File: config.mk
export PLATFORM = asap7
export DESIGN_NAME = fifo_led_player
export DESIGN_NICKNAME = d
export VERILOG_FILES = /design/src/rtl/fifo_led_player.sv
export SDC_FILE = /design/constraint.sdc
export NUM_CORES = 1
export LEC_CHECK = 0
export BUFFER_PORTS_ARGS = -buffer_cell BUFx2_ASAP7_75t_R
export CORE_AREA = 1 1 10.9 11.1
export CORNER = TC
export CTS_CLUSTER_DIAMETER = 50
export DETAILED_ROUTE_END_ITERATION = 7
export DIE_AREA = 0 0 11.9 12.1
export GPL_TIMING_DRIVEN = 0
export PLACE_DENSITY = 0.74
export SLEW_MARGIN = 25
export SYNTH_ARGS = -nofsm -noshare
export SYNTH_HDL_FRONTEND = slang
export SYNTH_SLANG_ARGS = --single-unit
File: constraint.sdc
# times in ps, capacitances in fF
create_clock -name clk -period 415 [get_ports clk]
set_clock_uncertainty 10 [all_clocks]
set_input_delay 83 -clock clk [delete_from_list [all_inputs] [get_ports clk]]
set_output_delay 83 -clock clk [all_outputs]
set_load 10 [all_outputs]
File: src/rtl/fifo_led_player.sv
// fifo_led_player: paced reader for a standard-mode (non-FWFT) FIFO.
// Each popped word is shown on the LEDs for hold_cycles+3 cycles in total:
// one IDLE cycle that issues the read, one FETCH cycle while the FIFO's
// registered data arrives, and hold_cycles+1 SHOW cycles.
// Optional feature macro: FIFO_LED_PLAYER_BLINK_EN. When it is defined, the
// last word blinks on the LEDs while the block waits in IDLE on an empty FIFO.
//
// Handshake: fifo_rd_en is a single-cycle request that is issued only in IDLE,
// only when en=1, fifo_empty=0 and rst=0. The FIFO presents the word on
// fifo_dout in the following cycle, which is always FETCH, so no separate
// valid signal is needed.
module fifo_led_player #(
  parameter int DATA_W = 4,
  parameter int HOLD_W = 24
) (
  input  logic              clk,
  input  logic              rst,
  input  logic              en,
  input  logic [HOLD_W-1:0] hold_cycles,
  input  logic              fifo_empty,
  input  logic [DATA_W-1:0] fifo_dout,
  output logic              fifo_rd_en,
  output logic [DATA_W-1:0] led,
  output logic              busy,
  output logic              word_strobe,
  output logic [15:0]       word_count
);

  typedef enum logic [1:0] {
    IDLE  = 2'd0,
    FETCH = 2'd1,
    SHOW  = 2'd2
  } state_t;

  state_t            state;
  state_t            state_next;
  logic [HOLD_W-1:0] hold_cnt;
  logic [DATA_W-1:0] last_word;
  logic              hold_zero;

  assign hold_zero = (hold_cnt == '0);

  // Next-state decode and the combinational read strobe.
  always_comb begin
    state_next = state;
    fifo_rd_en = 1'b0;
    case (state)
      IDLE: begin
        if (!rst && en && !fifo_empty) begin
          fifo_rd_en = 1'b1;
          state_next = FETCH;
        end
      end
      FETCH: begin
        state_next = SHOW;
      end
      SHOW: begin
        if (hold_zero) begin
          state_next = IDLE;
        end
      end
      default: begin
        state_next = IDLE;
      end
    endcase
  end

  // State register.
  always_ff @(posedge clk) begin
    if (rst) begin
      state <= IDLE;
    end else begin
      state <= state_next;
    end
  end

  // busy is a registered copy of "next state is not IDLE", so it is high
  // exactly while the current state is FETCH or SHOW.
  always_ff @(posedge clk) begin
    if (rst) begin
      busy <= 1'b0;
    end else begin
      busy <= (state_next != IDLE);
    end
  end

  // Word capture, hold counter, strobe and word counter. The word is taken
  // from fifo_dout only in FETCH; a read cut short by rst is simply lost.
  always_ff @(posedge clk) begin
    if (rst) begin
      last_word   <= '0;
      hold_cnt    <= '0;
      word_count  <= '0;
      word_strobe <= 1'b0;
    end else begin
      word_strobe <= 1'b0;
      case (state)
        FETCH: begin
          last_word   <= fifo_dout;
          hold_cnt    <= hold_cycles;
          word_count  <= word_count + 16'd1;
          word_strobe <= 1'b1;
        end
        SHOW: begin
          if (!hold_zero) begin
            hold_cnt <= hold_cnt - 1'b1;
          end
`ifdef FIFO_LED_PLAYER_BLINK_EN
          else begin
            // Leaving SHOW: arm the counter to time the first blink phase.
            hold_cnt <= hold_cycles;
          end
`endif
        end
        IDLE: begin
`ifdef FIFO_LED_PLAYER_BLINK_EN
          // The hold counter doubles as the blink phase timer while waiting.
          if (fifo_empty) begin
            if (hold_zero) begin
              hold_cnt <= hold_cycles;
            end else begin
              hold_cnt <= hold_cnt - 1'b1;
            end
          end
`endif
        end
        default: begin
          hold_cnt <= hold_cnt;
        end
      endcase
    end
  end

`ifdef FIFO_LED_PLAYER_BLINK_EN
  logic blink_on;

  // Blink phase: starts dark on every entry to IDLE, flips when a phase ends.
  always_ff @(posedge clk) begin
    if (rst) begin
      blink_on <= 1'b0;
    end else if (state == SHOW) begin
      blink_on <= 1'b0;
    end else if (state == IDLE && fifo_empty && hold_zero) begin
      blink_on <= ~blink_on;
    end
  end

  // LEDs blank during the dark phase of an empty-FIFO wait.
  assign led = (state == IDLE && fifo_empty && !blink_on) ? '0 : last_word;
`else
  // LEDs show the last fetched word steadily.
  assign led = last_word;
`endif

endmodule

File: asap7_excerpts/config.mk
# From asap7/config.mk (excerpt)
# The design's config.mk overrides what is set with ?=.
export DONT_USE_CELLS          = *x1p*_ASAP7* *xp*_ASAP7*
export DONT_USE_CELLS          += SDF* ICG*
export PLACE_DENSITY ?= 0.60
export MIN_ROUTING_LAYER       ?= M2
export MIN_CLK_ROUTING_LAYER   ?= M4
export MAX_ROUTING_LAYER       ?= M7
File: asap7_excerpts/tech.lef
# From asap7/lef/asap7_tech_1x_201209.lef (excerpt)
LAYER M2
  TYPE ROUTING ;
  DIRECTION HORIZONTAL ;
  WIDTH 0.018 ;
  PITCH 0.045 0.036 ;
END M2
LAYER M3
  TYPE ROUTING ;
  DIRECTION VERTICAL ;
  PITCH 0.036 ;
  WIDTH 0.018 ;
END M3
LAYER M4
  TYPE ROUTING ;
  DIRECTION HORIZONTAL ;
  PITCH 0.048 ;
  WIDTH 0.024 ;
END M4
LAYER M5
  TYPE ROUTING ;
  DIRECTION VERTICAL ;
  PITCH 0.048 ;
  WIDTH 0.024 ;
END M5
LAYER M6
  TYPE ROUTING ;
  DIRECTION HORIZONTAL ;
  PITCH 0.064 ;
  WIDTH 0.032 ;
END M6
LAYER M7
  TYPE ROUTING ;
  DIRECTION VERTICAL ;
  PITCH 0.064 ;
  WIDTH 0.032 ;
  TYPE ROUTING ;
  DIRECTION VERTICAL ;
END M7
# From asap7/lef/asap7sc7p5t_28_R_1x_220121a.lef (excerpt)
SITE asap7sc7p5t
  CLASS CORE ;
  SIZE 0.054 BY 0.270 ;
END asap7sc7p5t
File: asap7_excerpts/setRC.tcl
# From asap7/setRC.tcl (excerpt)
# Resistance in kohm and capacitance in fF, per um of wire. Final timing uses extracted values instead.
set_layer_rc -layer M2 -resistance 4.62311E-02 -capacitance 1.84542E-01
set_layer_rc -layer M3 -resistance 3.63251E-02 -capacitance 1.53955E-01
set_layer_rc -layer M4 -resistance 2.03083E-02 -capacitance 1.89434E-01
set_layer_rc -layer M5 -resistance 1.93005E-02 -capacitance 1.71593E-01
set_layer_rc -layer M6 -resistance 1.18619E-02 -capacitance 1.76146E-01
set_layer_rc -layer M7 -resistance 1.25311E-02 -capacitance 1.47030E-01
set_wire_rc -signal -resistance 3.23151E-02 -capacitance 1.73323E-01
set_wire_rc -clock -resistance 5.13971E-02 -capacitance 1.44549E-01
File: asap7_excerpts/cells.lib
/* An excerpt, not the whole library; the values are those that the flow read. Cells: for some kinds
   of gate, the type with the most instances after synthesis of run 1. It also covers part of the
   worst setup path after synthesis of run 1. Some of that path's arcs have their delay table, with
   only the index points near the path's slews and loads. Units and nominal conditions, the same in
   each file, are given once. Other cells, attributes and tables are omitted. */
/* asap7/lib/NLDM/asap7sc7p5t_AO_RVT_TT_nldm_211120.lib.gz */
library (asap7sc7p5t_AO_RVT_TT_nldm_211120) {
  delay_model : table_lookup;
  capacitive_load_unit (1,ff);
  leakage_power_unit : "1pW";
  time_unit : "1ps";
  voltage_unit : "1V";
  nom_temperature : 25;
  nom_voltage : 0.7;
  operating_conditions (PVT_0P7V_25C) {
    process : 1;
    temperature : 25;
    voltage : 0.7;
  }
  cell (AO21x1_ASAP7_75t_R) {
    area : 0.08748;
    leakage_power () {
      value : 121.333;
    }
    pin (Y) {
      direction : output;
      function : "(A1 * A2) + (B)";
    }
    pin (A1) {
      direction : input;
      capacitance : 0.556025;
    }
    pin (A2) {
      direction : input;
      capacitance : 0.57002;
    }
    pin (B) {
      direction : input;
      capacitance : 0.570737;
    }
  }
}
/* asap7/lib/NLDM/asap7sc7p5t_INVBUF_RVT_TT_nldm_220122.lib.gz */
library (asap7sc7p5t_INVBUF_RVT_TT_nldm_211120) {
  lu_table_template (delay_template_7x7_x1) {
    variable_1 : input_net_transition;
    variable_2 : total_output_net_capacitance;
  }
  cell (BUFx2_ASAP7_75t_R) {
    area : 0.0729;
    pin (Y) {
      direction : output;
      function : "A";
      timing () {
        related_pin : "A";
        timing_sense : positive_unate;
        timing_type : combinational;
        cell_fall (delay_template_7x7_x1) {
          index_1 ("5, 10");
          index_2 ("5.76, 11.52");
          values ( \
            "26.7805, 36.4587", \
            "28.4881, 38.1668" \
          );
        }
      }
    }
    pin (A) {
      direction : input;
      capacitance : 0.534279;
    }
  }
  cell (INVx1_ASAP7_75t_R) {
    area : 0.04374;
    leakage_power () {
      value : 51.1588;
    }
    pin (Y) {
      direction : output;
      function : "!A";
      timing () {
        related_pin : "A";
        timing_sense : negative_unate;
        timing_type : combinational;
        cell_rise (delay_template_7x7_x1) {
          index_1 ("20, 40");
          index_2 ("0.72, 1.44, 2.88, 5.76");
          values ( \
            "11.5932, 15.2686, 21.1646, 32.4575", \
            "15.6899, 20.6986, 28.2361, 39.9619" \
          );
        }
      }
    }
    pin (A) {
      direction : input;
      capacitance : 0.619928;
    }
  }
}
/* asap7/lib/NLDM/asap7sc7p5t_SEQ_RVT_TT_nldm_220123.lib */
library (asap7sc7p5t_SEQ_RVT_TT_nldm_220123) {
  cell (DFFHQNx1_ASAP7_75t_R) {
    area : 0.2916;
    leakage_power () {
      value : 229.737;
    }
    pin (QN) {
      direction : output;
      function : "IQN";
    }
    pin (CLK) {
      direction : input;
      capacitance : 0.474736;
    }
    pin (D) {
      direction : input;
      capacitance : 0.558822;
    }
    ff (IQN,IQNN) {
      clocked_on : "CLK";
      next_state : "!D";
    }
  }
}
/* asap7/lib/NLDM/asap7sc7p5t_SIMPLE_RVT_TT_nldm_211120.lib.gz */
library (asap7sc7p5t_SIMPLE_RVT_TT_nldm_211120) {
  lu_table_template (delay_template_7x7_x1) {
    variable_1 : input_net_transition;
    variable_2 : total_output_net_capacitance;
  }
  cell (AND3x1_ASAP7_75t_R) {
    area : 0.08748;
    leakage_power () {
      value : 100.76;
    }
    pin (Y) {
      direction : output;
      function : "(A * B * C)";
    }
    pin (A) {
      direction : input;
      capacitance : 0.589755;
    }
    pin (B) {
      direction : input;
      capacitance : 0.553015;
    }
    pin (C) {
      direction : input;
      capacitance : 0.55229;
    }
  }
  cell (AND5x1_ASAP7_75t_R) {
    area : 0.11664;
    pin (Y) {
      direction : output;
      function : "(A * B * C * D * E)";
      timing () {
        related_pin : "D";
        timing_sense : positive_unate;
        timing_type : combinational;
        cell_rise (delay_template_7x7_x1) {
          index_1 ("10, 20, 40");
          index_2 ("5.76, 11.52");
          values ( \
            "61.2407, 84.7712", \
            "63.0427, 86.5839", \
            "66.12, 89.6583" \
          );
        }
      }
    }
    pin (A) {
      direction : input;
      capacitance : 0.515454;
    }
    pin (B) {
      direction : input;
      capacitance : 0.467662;
    }
    pin (C) {
      direction : input;
      capacitance : 0.466734;
    }
    pin (D) {
      direction : input;
      capacitance : 0.468173;
    }
    pin (E) {
      direction : input;
      capacitance : 0.505024;
    }
  }
}
* Use of the excerpt's cells after synthesis of run 1
** Instances and area
- DFFHQNx1 :: number 48, area of all instances 13.997 µm²
- INVx1 :: number 37, area of all instances 1.618 µm²
- AND3x1 :: number 28, area of all instances 2.449 µm²
- AO21x1 :: number 20, area of all instances 1.750 µm²
- BUFx2 :: number 19, area of all instances 1.385 µm²
- AND5x1 :: number 6, area of all instances 0.700 µm²
- types not in the excerpt (29) :: number 185, area of all instances 21.141 µm²
- all cells :: number 343, area of all instances 43.040 µm²

* Slew, load and delay along the worst setup path after synthesis of run 1
Ideal clock, no wire load.
** Start of the path
- Path type :: input to output
- Input arrival :: 83.0 ps
** Arc by arc
- BUFx2 :: pins A to Y, edge in and out fall to fall, input slew 0.0 ps, load capacitance 7.80 fF, arc delay 28.5 ps
- INVx1 :: pins A to Y, edge in and out fall to rise, input slew 30.3 ps, load capacitance 2.57 fF, arc delay 23.4 ps
- AND5x1 :: pins D to Y, edge in and out rise to rise, input slew 29.2 ps, load capacitance 10.56 fF, arc delay 84.1 ps
** End of the path
- Data arrival time :: 219.0 ps
- Data required time :: 322.0 ps
- Slack :: 103.0 ps

==> metrics.txt, run 1 <==
status completed; root buf cell BUFx2; max-cap violations 0; Hold EP state[0]; Required @ worst endpoint between 300 and 400 ps; row cnt 37; HP Start en; Post-Layout Cell Count 478; PwrDens just over 7000 nW/um2; M2 usage 19.8%; M3 Track Usage GR between 10% and 20%; Die Ht 12.1 um; synthesis-stage register bit count 48; Wirelength per Cell around 2 um; total routed wirelength 960 um; transition time of the tightest slew-check pin 88.9 ps; initial DRC count 82; depth of the CTS H-tree 2; Yosys top cell by area DFFHQNx1; Final HPWL DP 711 um; CTS Hold Bufs 0; I/O Pins 55; Avg Inst Size Synth between 0.1 and 0.15 um2; Hold WC Path Type in -> reg; Crit path arrival time 274 ps; maximum clock insertion buffer count 2; via count 3529; Final Power 358 uW; Fin. Hold Viols 0; Ys Warns 1; Cells after DPL 470; Die W roughly 12 um; share of the synthesized area in the top cell type between 30% and 40%; Final Worst Setup Slack around 48 ps; RSZ-0062 raised after global routing false; library cells used by synthesis 35; Initial Util ~44%; core outline area 98.2 um2; largest cells by area after synthesis DFFHQNx1 33%, AND3x1 5.7%, AND2x2 4.1%, AO21x1 4.1%, NAND2x1 3.9%; Final Cycle Share 88.5%; worst setup path class reg -> out; Worst R2R Start hold_cnt[3]; nets 435; Synth Instances 343; Residual DRC 0; hold path depth 2; GRT Total Usage 8.20%; grt ovf 0; vias in the first global route around 3300; CP Capture Type output port; most common cell after layout, fill and taps aside BUFx2; DRT Pass-1 Iters 4; Setup TNS Final 0 ps; Layout fillers 530; FF/Latch Area 14.0 um2; Final Max Tran Viols 0; crit-path max FO 10; LEAKAGE 0.0448 uW; Place WS 87.2 ps; setup violators final 0; Worst-path clk slew 47 ps; CP startpoint kind flip-flop; mapped cell area 43.0 um2; Multi-input gate area 25.1 um2; Rel. slew slack 72.2%; TritonCTS Sinks 48; sequential share of the synthesized area about a third; busiest grt layer M2; Antenna Cells 0; via/cell ratio 7.38; antenna viol nets, final 0; peak supply drop between 0.002 and 0.0025 V; Syn-to-layout area delta 15.9%; I/O Buffers 53; R2R Setup Slk 92 ps; Routability Congestion 0.571; CTS tree built; Global Route M4 Usage 2.62%; layout cell share with drive strength beyond 1 a little over a third; syn_nets 375; fmax 2.72 GHz; RR Endpoint hold_cnt[20]; die area 144 um2; Resized cells post-CTS 0; most frequent cells in the layout 77 x BUFx2, 48 x DFFHQNx1, 37 x INVx1; reg2reg path depth 8; first-pass GRT wire length 1550 um; CTS Buf Count 5; setup bufs post-CTS 0; clock latency on the worst-skew pair 61 ps; pin count of the biggest net entering global routing 17; minimum clock period 367 ps
## worst max-delay path: stages (launching register included)
cell	delay [ps]
DFFHQNx1	57
BUFx2	30
BUFx2	38
AND5x1	48
BUFx2	41
## worst max path at each step
stage,from,to,slack (ps),cells after the start
after floorplan,rst,fifo_rd_en,103,3
after global placement,rst,fifo_rd_en,87,4
after detailed placement,rst,fifo_rd_en,87,4
after CTS,state[0],fifo_rd_en,48,4
after global routing,state[0],fifo_rd_en,39,4
final,state[0],fifo_rd_en,48,4
## kinds of logic (layout without fill, tap and decap cells)
| logic type | Yosys count | count (layout) | synth area share, % |
|---|---|---|---|
| buf+inv | 64 | 125 | 9.15 |
| simple gates | 134 | 134 | 29.2 |
| xor+xnor | 8 | 8 | 2.98 |
| compound gates | 89 | 89 | 26.2 |
| flops | 48 | 48 | 32.5 |
## power breakdown
part           total, uW  internal, uW  leakage (uW)  switching, uW
registers            157           148        0.0106           8.86
logic                135          62.5        0.0335           73.0
clock network       66.2          16.4      0.000637           49.8
## state kept, by name, indices dropped and copies added, names as in the netlist
signal       cells
hold_cnt        24
busy             1
word_count      16
state            2
led              4
word_strobe      1
## Yosys cell counts, drive strengths merged
cell    number
DFFHQN      48
INV         38
AND3        28
BUF         26
AO21        21
AND2        20
NAND2       19
AND4        16
OR3         16
OA211       12
AO32        11
NOR2        11
OAI21       11
OR4          8
XNOR2        8
AND5         6
AOI21        6
OA31         6
OAI22        5
OR5          5
AO22         4
AOI221       4
AOI211       3
OA21         3
OR2          3
AO221        2
NAND3        2
AO31         1
## routing by layer
metal  wire [um]  part of all wire (%)  up-vias
M7             0                     0        -
M6             0                     0        0
M5            33                   3.4        0
M4           115                    12       49
M3           448                    47      238
M2           363                    38     1877
M1             -                     -     1365
## metrics by stage
stage          hold slack, ps  area, um2  util, %
5_1_grt                  27.5       49.9     50.8
2_1_floorplan            57.4       43.0        -
3_3_place_gp             59.0       49.1     50.0
3_5_place_dp             60.6       49.1     50.0
6_report                 30.8       49.9     50.8
4_1_cts                  29.2       49.9     50.8
## layout make-up
type,count,share of cell area [%]
flip-flops and latches,48,28.1
inverters,38,3.36
multi-input cells,231,50.3
plain buffers,26,4.53
clock buffers,5,0.731
repair buffers,53,7.74
well taps,74,4.32
clock inverters,3,0.935
Note: power is estimated with default switching activity, not from simulation.
==> run 2, diff against run 1 <==
Settings changed: MAX_ROUTING_LAYER set to M5.
==> metrics.txt, run 2 (synthesized netlist as in run 1, its figures left out) <==
peak supply drop 0.00234 V; pin count of the biggest net entering global routing 17; Post-Layout Cell Count 478; Die W 11.9 um; Worst R2R Start hold_cnt[3]; CP startpoint kind flip-flop; maximum clock insertion buffer count 2; Crit path arrival time approximately 270 ps; via count 3531; Comb power frac a little under two fifths; root buf cell BUFx2; R2R Setup Slk 92 ps; DRT Pass-1 Iters 4; Antenna Cells 0; setup bufs post-CTS 0; I/O Buffers 53; crit-path max FO 10; max reg flops 24; initial DRC count 74; most frequent cells in the layout 77 x BUFx2, 48 x DFFHQNx1, 37 x INVx1; Final Cycle Share 88.5%; Hold EP state[0]; register share of total power 43.7%; Syn-to-layout area delta 15.9%; Final Max Tran Viols 0; core outline area approximately 98 um2; first-pass GRT wire length 1550 um; hold path depth 2; Worst-path clk slew 47 ps; nets 435; sw power 131 uW; Routability Congestion 0.651; fmax between 2 and 3 GHz; TritonCTS Sinks 48; CTS tree built; Required @ worst endpoint 322 ps; I/O Pins 55; vias in the first global route 3255; reg2reg path depth 8; depth of the CTS H-tree 2; Clk pwr share a little under a fifth; Cells after DPL 470; die area between 100 and 150 um2; Final HPWL DP 711 um; PwrDens 7180 nW/um2; Resized cells post-CTS 0; CP Capture Type output port; via/cell ratio 7.39; antenna viol nets, final 0; layout cell share with drive strength beyond 1 35.6%; M3 routed WL 455 um; RR Endpoint hold_cnt[22]; Hold WC Path Type in -> reg; total routed wirelength 965 um; Most flops, register hold_cnt; CTS Hold Bufs 0; most common cell after layout, fill and taps aside BUFx2; setup violators final 0; row cnt 37; WL M4 109 um; Wirelength per Cell 2.02 um; clock latency on the worst-skew pair 60 ps; HP Start en; M2 wire length between 300 and 400 um; LEAKAGE ~0.045 uW; worst setup path class reg -> out; grt ovf 0; Switching Fraction 36.7%; GRT Total Usage between 10% and 20%; Setup TNS Final 0 ps; RSZ-0062 raised after global routing false; Fin. Hold Viols 0; CTS Buf Count 5; Cell Int Power approximately 230 uW; transition time of the tightest slew-check pin 88.6 ps; Initial Util 43.8%; status completed; Rel. slew slack 72.3%; Die Ht 12.1 um; minimum clock period 367 ps; max-cap violations 0; Residual DRC 0
## run 2: metal layers
layer,vias to the layer above,track usage (%),part of all wire (%)
M7,-,-,0
M6,0,-,0
M5,0,1.99,2.8
M4,41,2.16,11
M3,238,15.8,47
M2,1887,20.1,39
M1,1365,-,-
## run 2: power by group through the flow
stage / clock, uW / sequential [uW] / combinational (uW)
2_1_floorplan: 0 / 161 / 115
3_3_place_gp: 0 / 163 / 133
5_1_grt: 70.5 / 157 / 140
3_5_place_dp: 0 / 163 / 134
6_report: 66.1 / 156 / 135
4_1_cts: 67.4 / 156 / 134
## run 2: area by class of cell
cell class,instances,area (um2)
Timing Repair Buffer,53,3.86
Inverter,38,1.68
Fill cell,530,48.3
Sequential cell,48,14.0
Buffer,26,2.26
Tap cell,74,2.16
Multi-Input combinational cell,231,25.1
Clock buffer,5,0.365
Clock inverter,3,0.467
## run 2: worst max-delay path, stage by stage (launching register included)
cell and delay, ps:
DFFHQNx1 57, BUFx2 30, BUFx2 38, AND5x1 48, BUFx2 41
## run 2: per-stage QoR
stage          hold slack [ps]  cell area [um2]  setup slack [ps]  power, uW  utilization, %
5_1_grt                   27.5             49.9              38.8        368            50.8
6_report                  30.3             49.9              47.6        358            50.8
3_5_place_dp              60.6             49.1              87.2        297            50.0
2_1_floorplan             57.4             43.0               103        277               -
4_1_cts                   29.2             49.9              47.5        358            50.8
3_3_place_gp              59.0             49.1              87.3        296            50.0
## run 2: how the worst max path moves through the flow
stage	from	end	slack, ps
global route	state[0]	fifo_rd_en	39
floorplan	rst	fifo_rd_en	103
global placement	rst	fifo_rd_en	87
CTS	state[0]	fifo_rd_en	47
finish	state[0]	fifo_rd_en	48
detailed placement	rst	fifo_rd_en	87
==> run 3, diff against run 2 <==
Settings changed: CORE_AREA 1 1 10.9 11.1 to 1 1 9.8 10, DIE_AREA 0 0 11.9 12.1 to 0 0 10.8 11, PLACE_DENSITY 0.74 to 0.88.
==> metrics.txt, run 3 (synthesized netlist as in run 1, its figures left out) <==
via count 3484; vias in the first global route 3234; most common cell after layout, fill and taps aside BUFx2; most frequent cells in the layout 77 x BUFx2, 48 x DFFHQNx1, 37 x INVx1; LEAKAGE roughly 0.045 uW; CTS Buf Count 5; I/O Buffers 53; nets 435; DRT Pass-1 Iters 4; initial DRC count 99; Final Cycle Share 88.9%; hold path depth 2; die area 119 um2; CTS Hold Bufs 0; pin count of the biggest net entering global routing 17; fmax 2.71 GHz; CP Capture Type output port; Syn-to-layout area delta 14.9%; minimum clock period 369 ps; total routed wirelength 943 um; WL M4 118 um; Routability Congestion about 0.67; CP startpoint kind flip-flop; Required @ worst endpoint around 320 ps; transition time of the tightest slew-check pin around 86 ps; reg2reg path depth 7; crit-path max FO 10; antenna viol nets, final 0; max-cap violations 0; status completed; Setup TNS Final 0 ps; grt ovf 0; peak supply drop around 0.0022 V; PwrDens slightly above 7000 nW/um2; first-pass GRT wire length between 1000 and 1500 um; setup bufs post-CTS 0; Final Max Tran Viols 0; Fin. Hold Viols 0; Resized cells post-CTS 0; TritonCTS Sinks 48; Crit path arrival time 276 ps; CTS tree built; GRT Total Usage 12.8%; max reg flops 24; maximum clock insertion buffer count 2; core outline area 77.9 um2; I/O Pins 55; M2 wire length 329 um; RSZ-0062 raised after global routing false; Wirelength per Cell roughly 2 um; depth of the CTS H-tree 2; root buf cell BUFx2; row cnt 33; Die Ht 11 um; Die W about 11 um; Hold WS 29.4 ps; Worst-path clk slew 49 ps; via/cell ratio ~7.4; Hold WC Path Type in -> reg; Antenna Cells 0; clock latency on the worst-skew pair around 60 ps; setup violators final 0; Residual DRC 0; layout cell share with drive strength beyond 1 a little over a third; worst setup path class reg -> out; Layout fillers 425; Rel. slew slack 73.1%; Final HPWL DP 701 um; Initial Util a little under three fifths; M3 routed WL 460 um; Most flops, register hold_cnt
## run 3: cell type report
class                   count  area (um2)  area share, %
clock inverters             3       0.277          0.560
repair buffers             53        3.86           7.81
flip-flops and latches     48        14.0           28.3
inverters                  38        1.68           3.39
multi-input cells         231        25.1           50.8
clock buffers               5       0.365          0.737
well taps                  66        1.92           3.89
plain buffers              26        2.26           4.57
## run 3: path summary, 6_finish.rpt
kind         slack [ps]            from             end
max reg2reg          96     hold_cnt[7]    hold_cnt[22]
min                  29              en        state[0]
max                  46        state[0]      fifo_rd_en
min reg2reg          59  word_count[15]  word_count[15]
## run 3: power breakdown
part	switching [uW]	internal (uW)
Clock	49.5	16.7
Combinational	73.1	62.5
Sequential	8.74	148
Total	131	227
## run 3: per-layer routing
metal	up-vias	share of wire [%]	GRT usage, %
M2	1795	35	22.1
M6	0	0	-
M7	-	0	-
M3	279	49	20.3
M5	0	3.6	2.66
M4	45	13	2.49
M1	1365	-	-
## run 3: through the flow
step           util, %  std cells  total power, uW  setup WS, ps  area, um2
5_1_grt           63.5        470              366          36.5       49.5
4_1_cts           63.5        470              357          48.4       49.5
6_report          63.5        470              358          46.2       49.5
2_1_floorplan        -        343              277           103       43.0
3_3_place_gp      62.6        462              295          89.9       48.8
3_5_place_dp      62.6        462              297          88.0       48.8
## run 3: critical path, stage by stage, from the launching register on
cell	delay [ps]
DFFHQNx1	59
BUFx2	30
BUFx2	37
AND5x1	47
BUFx2	41
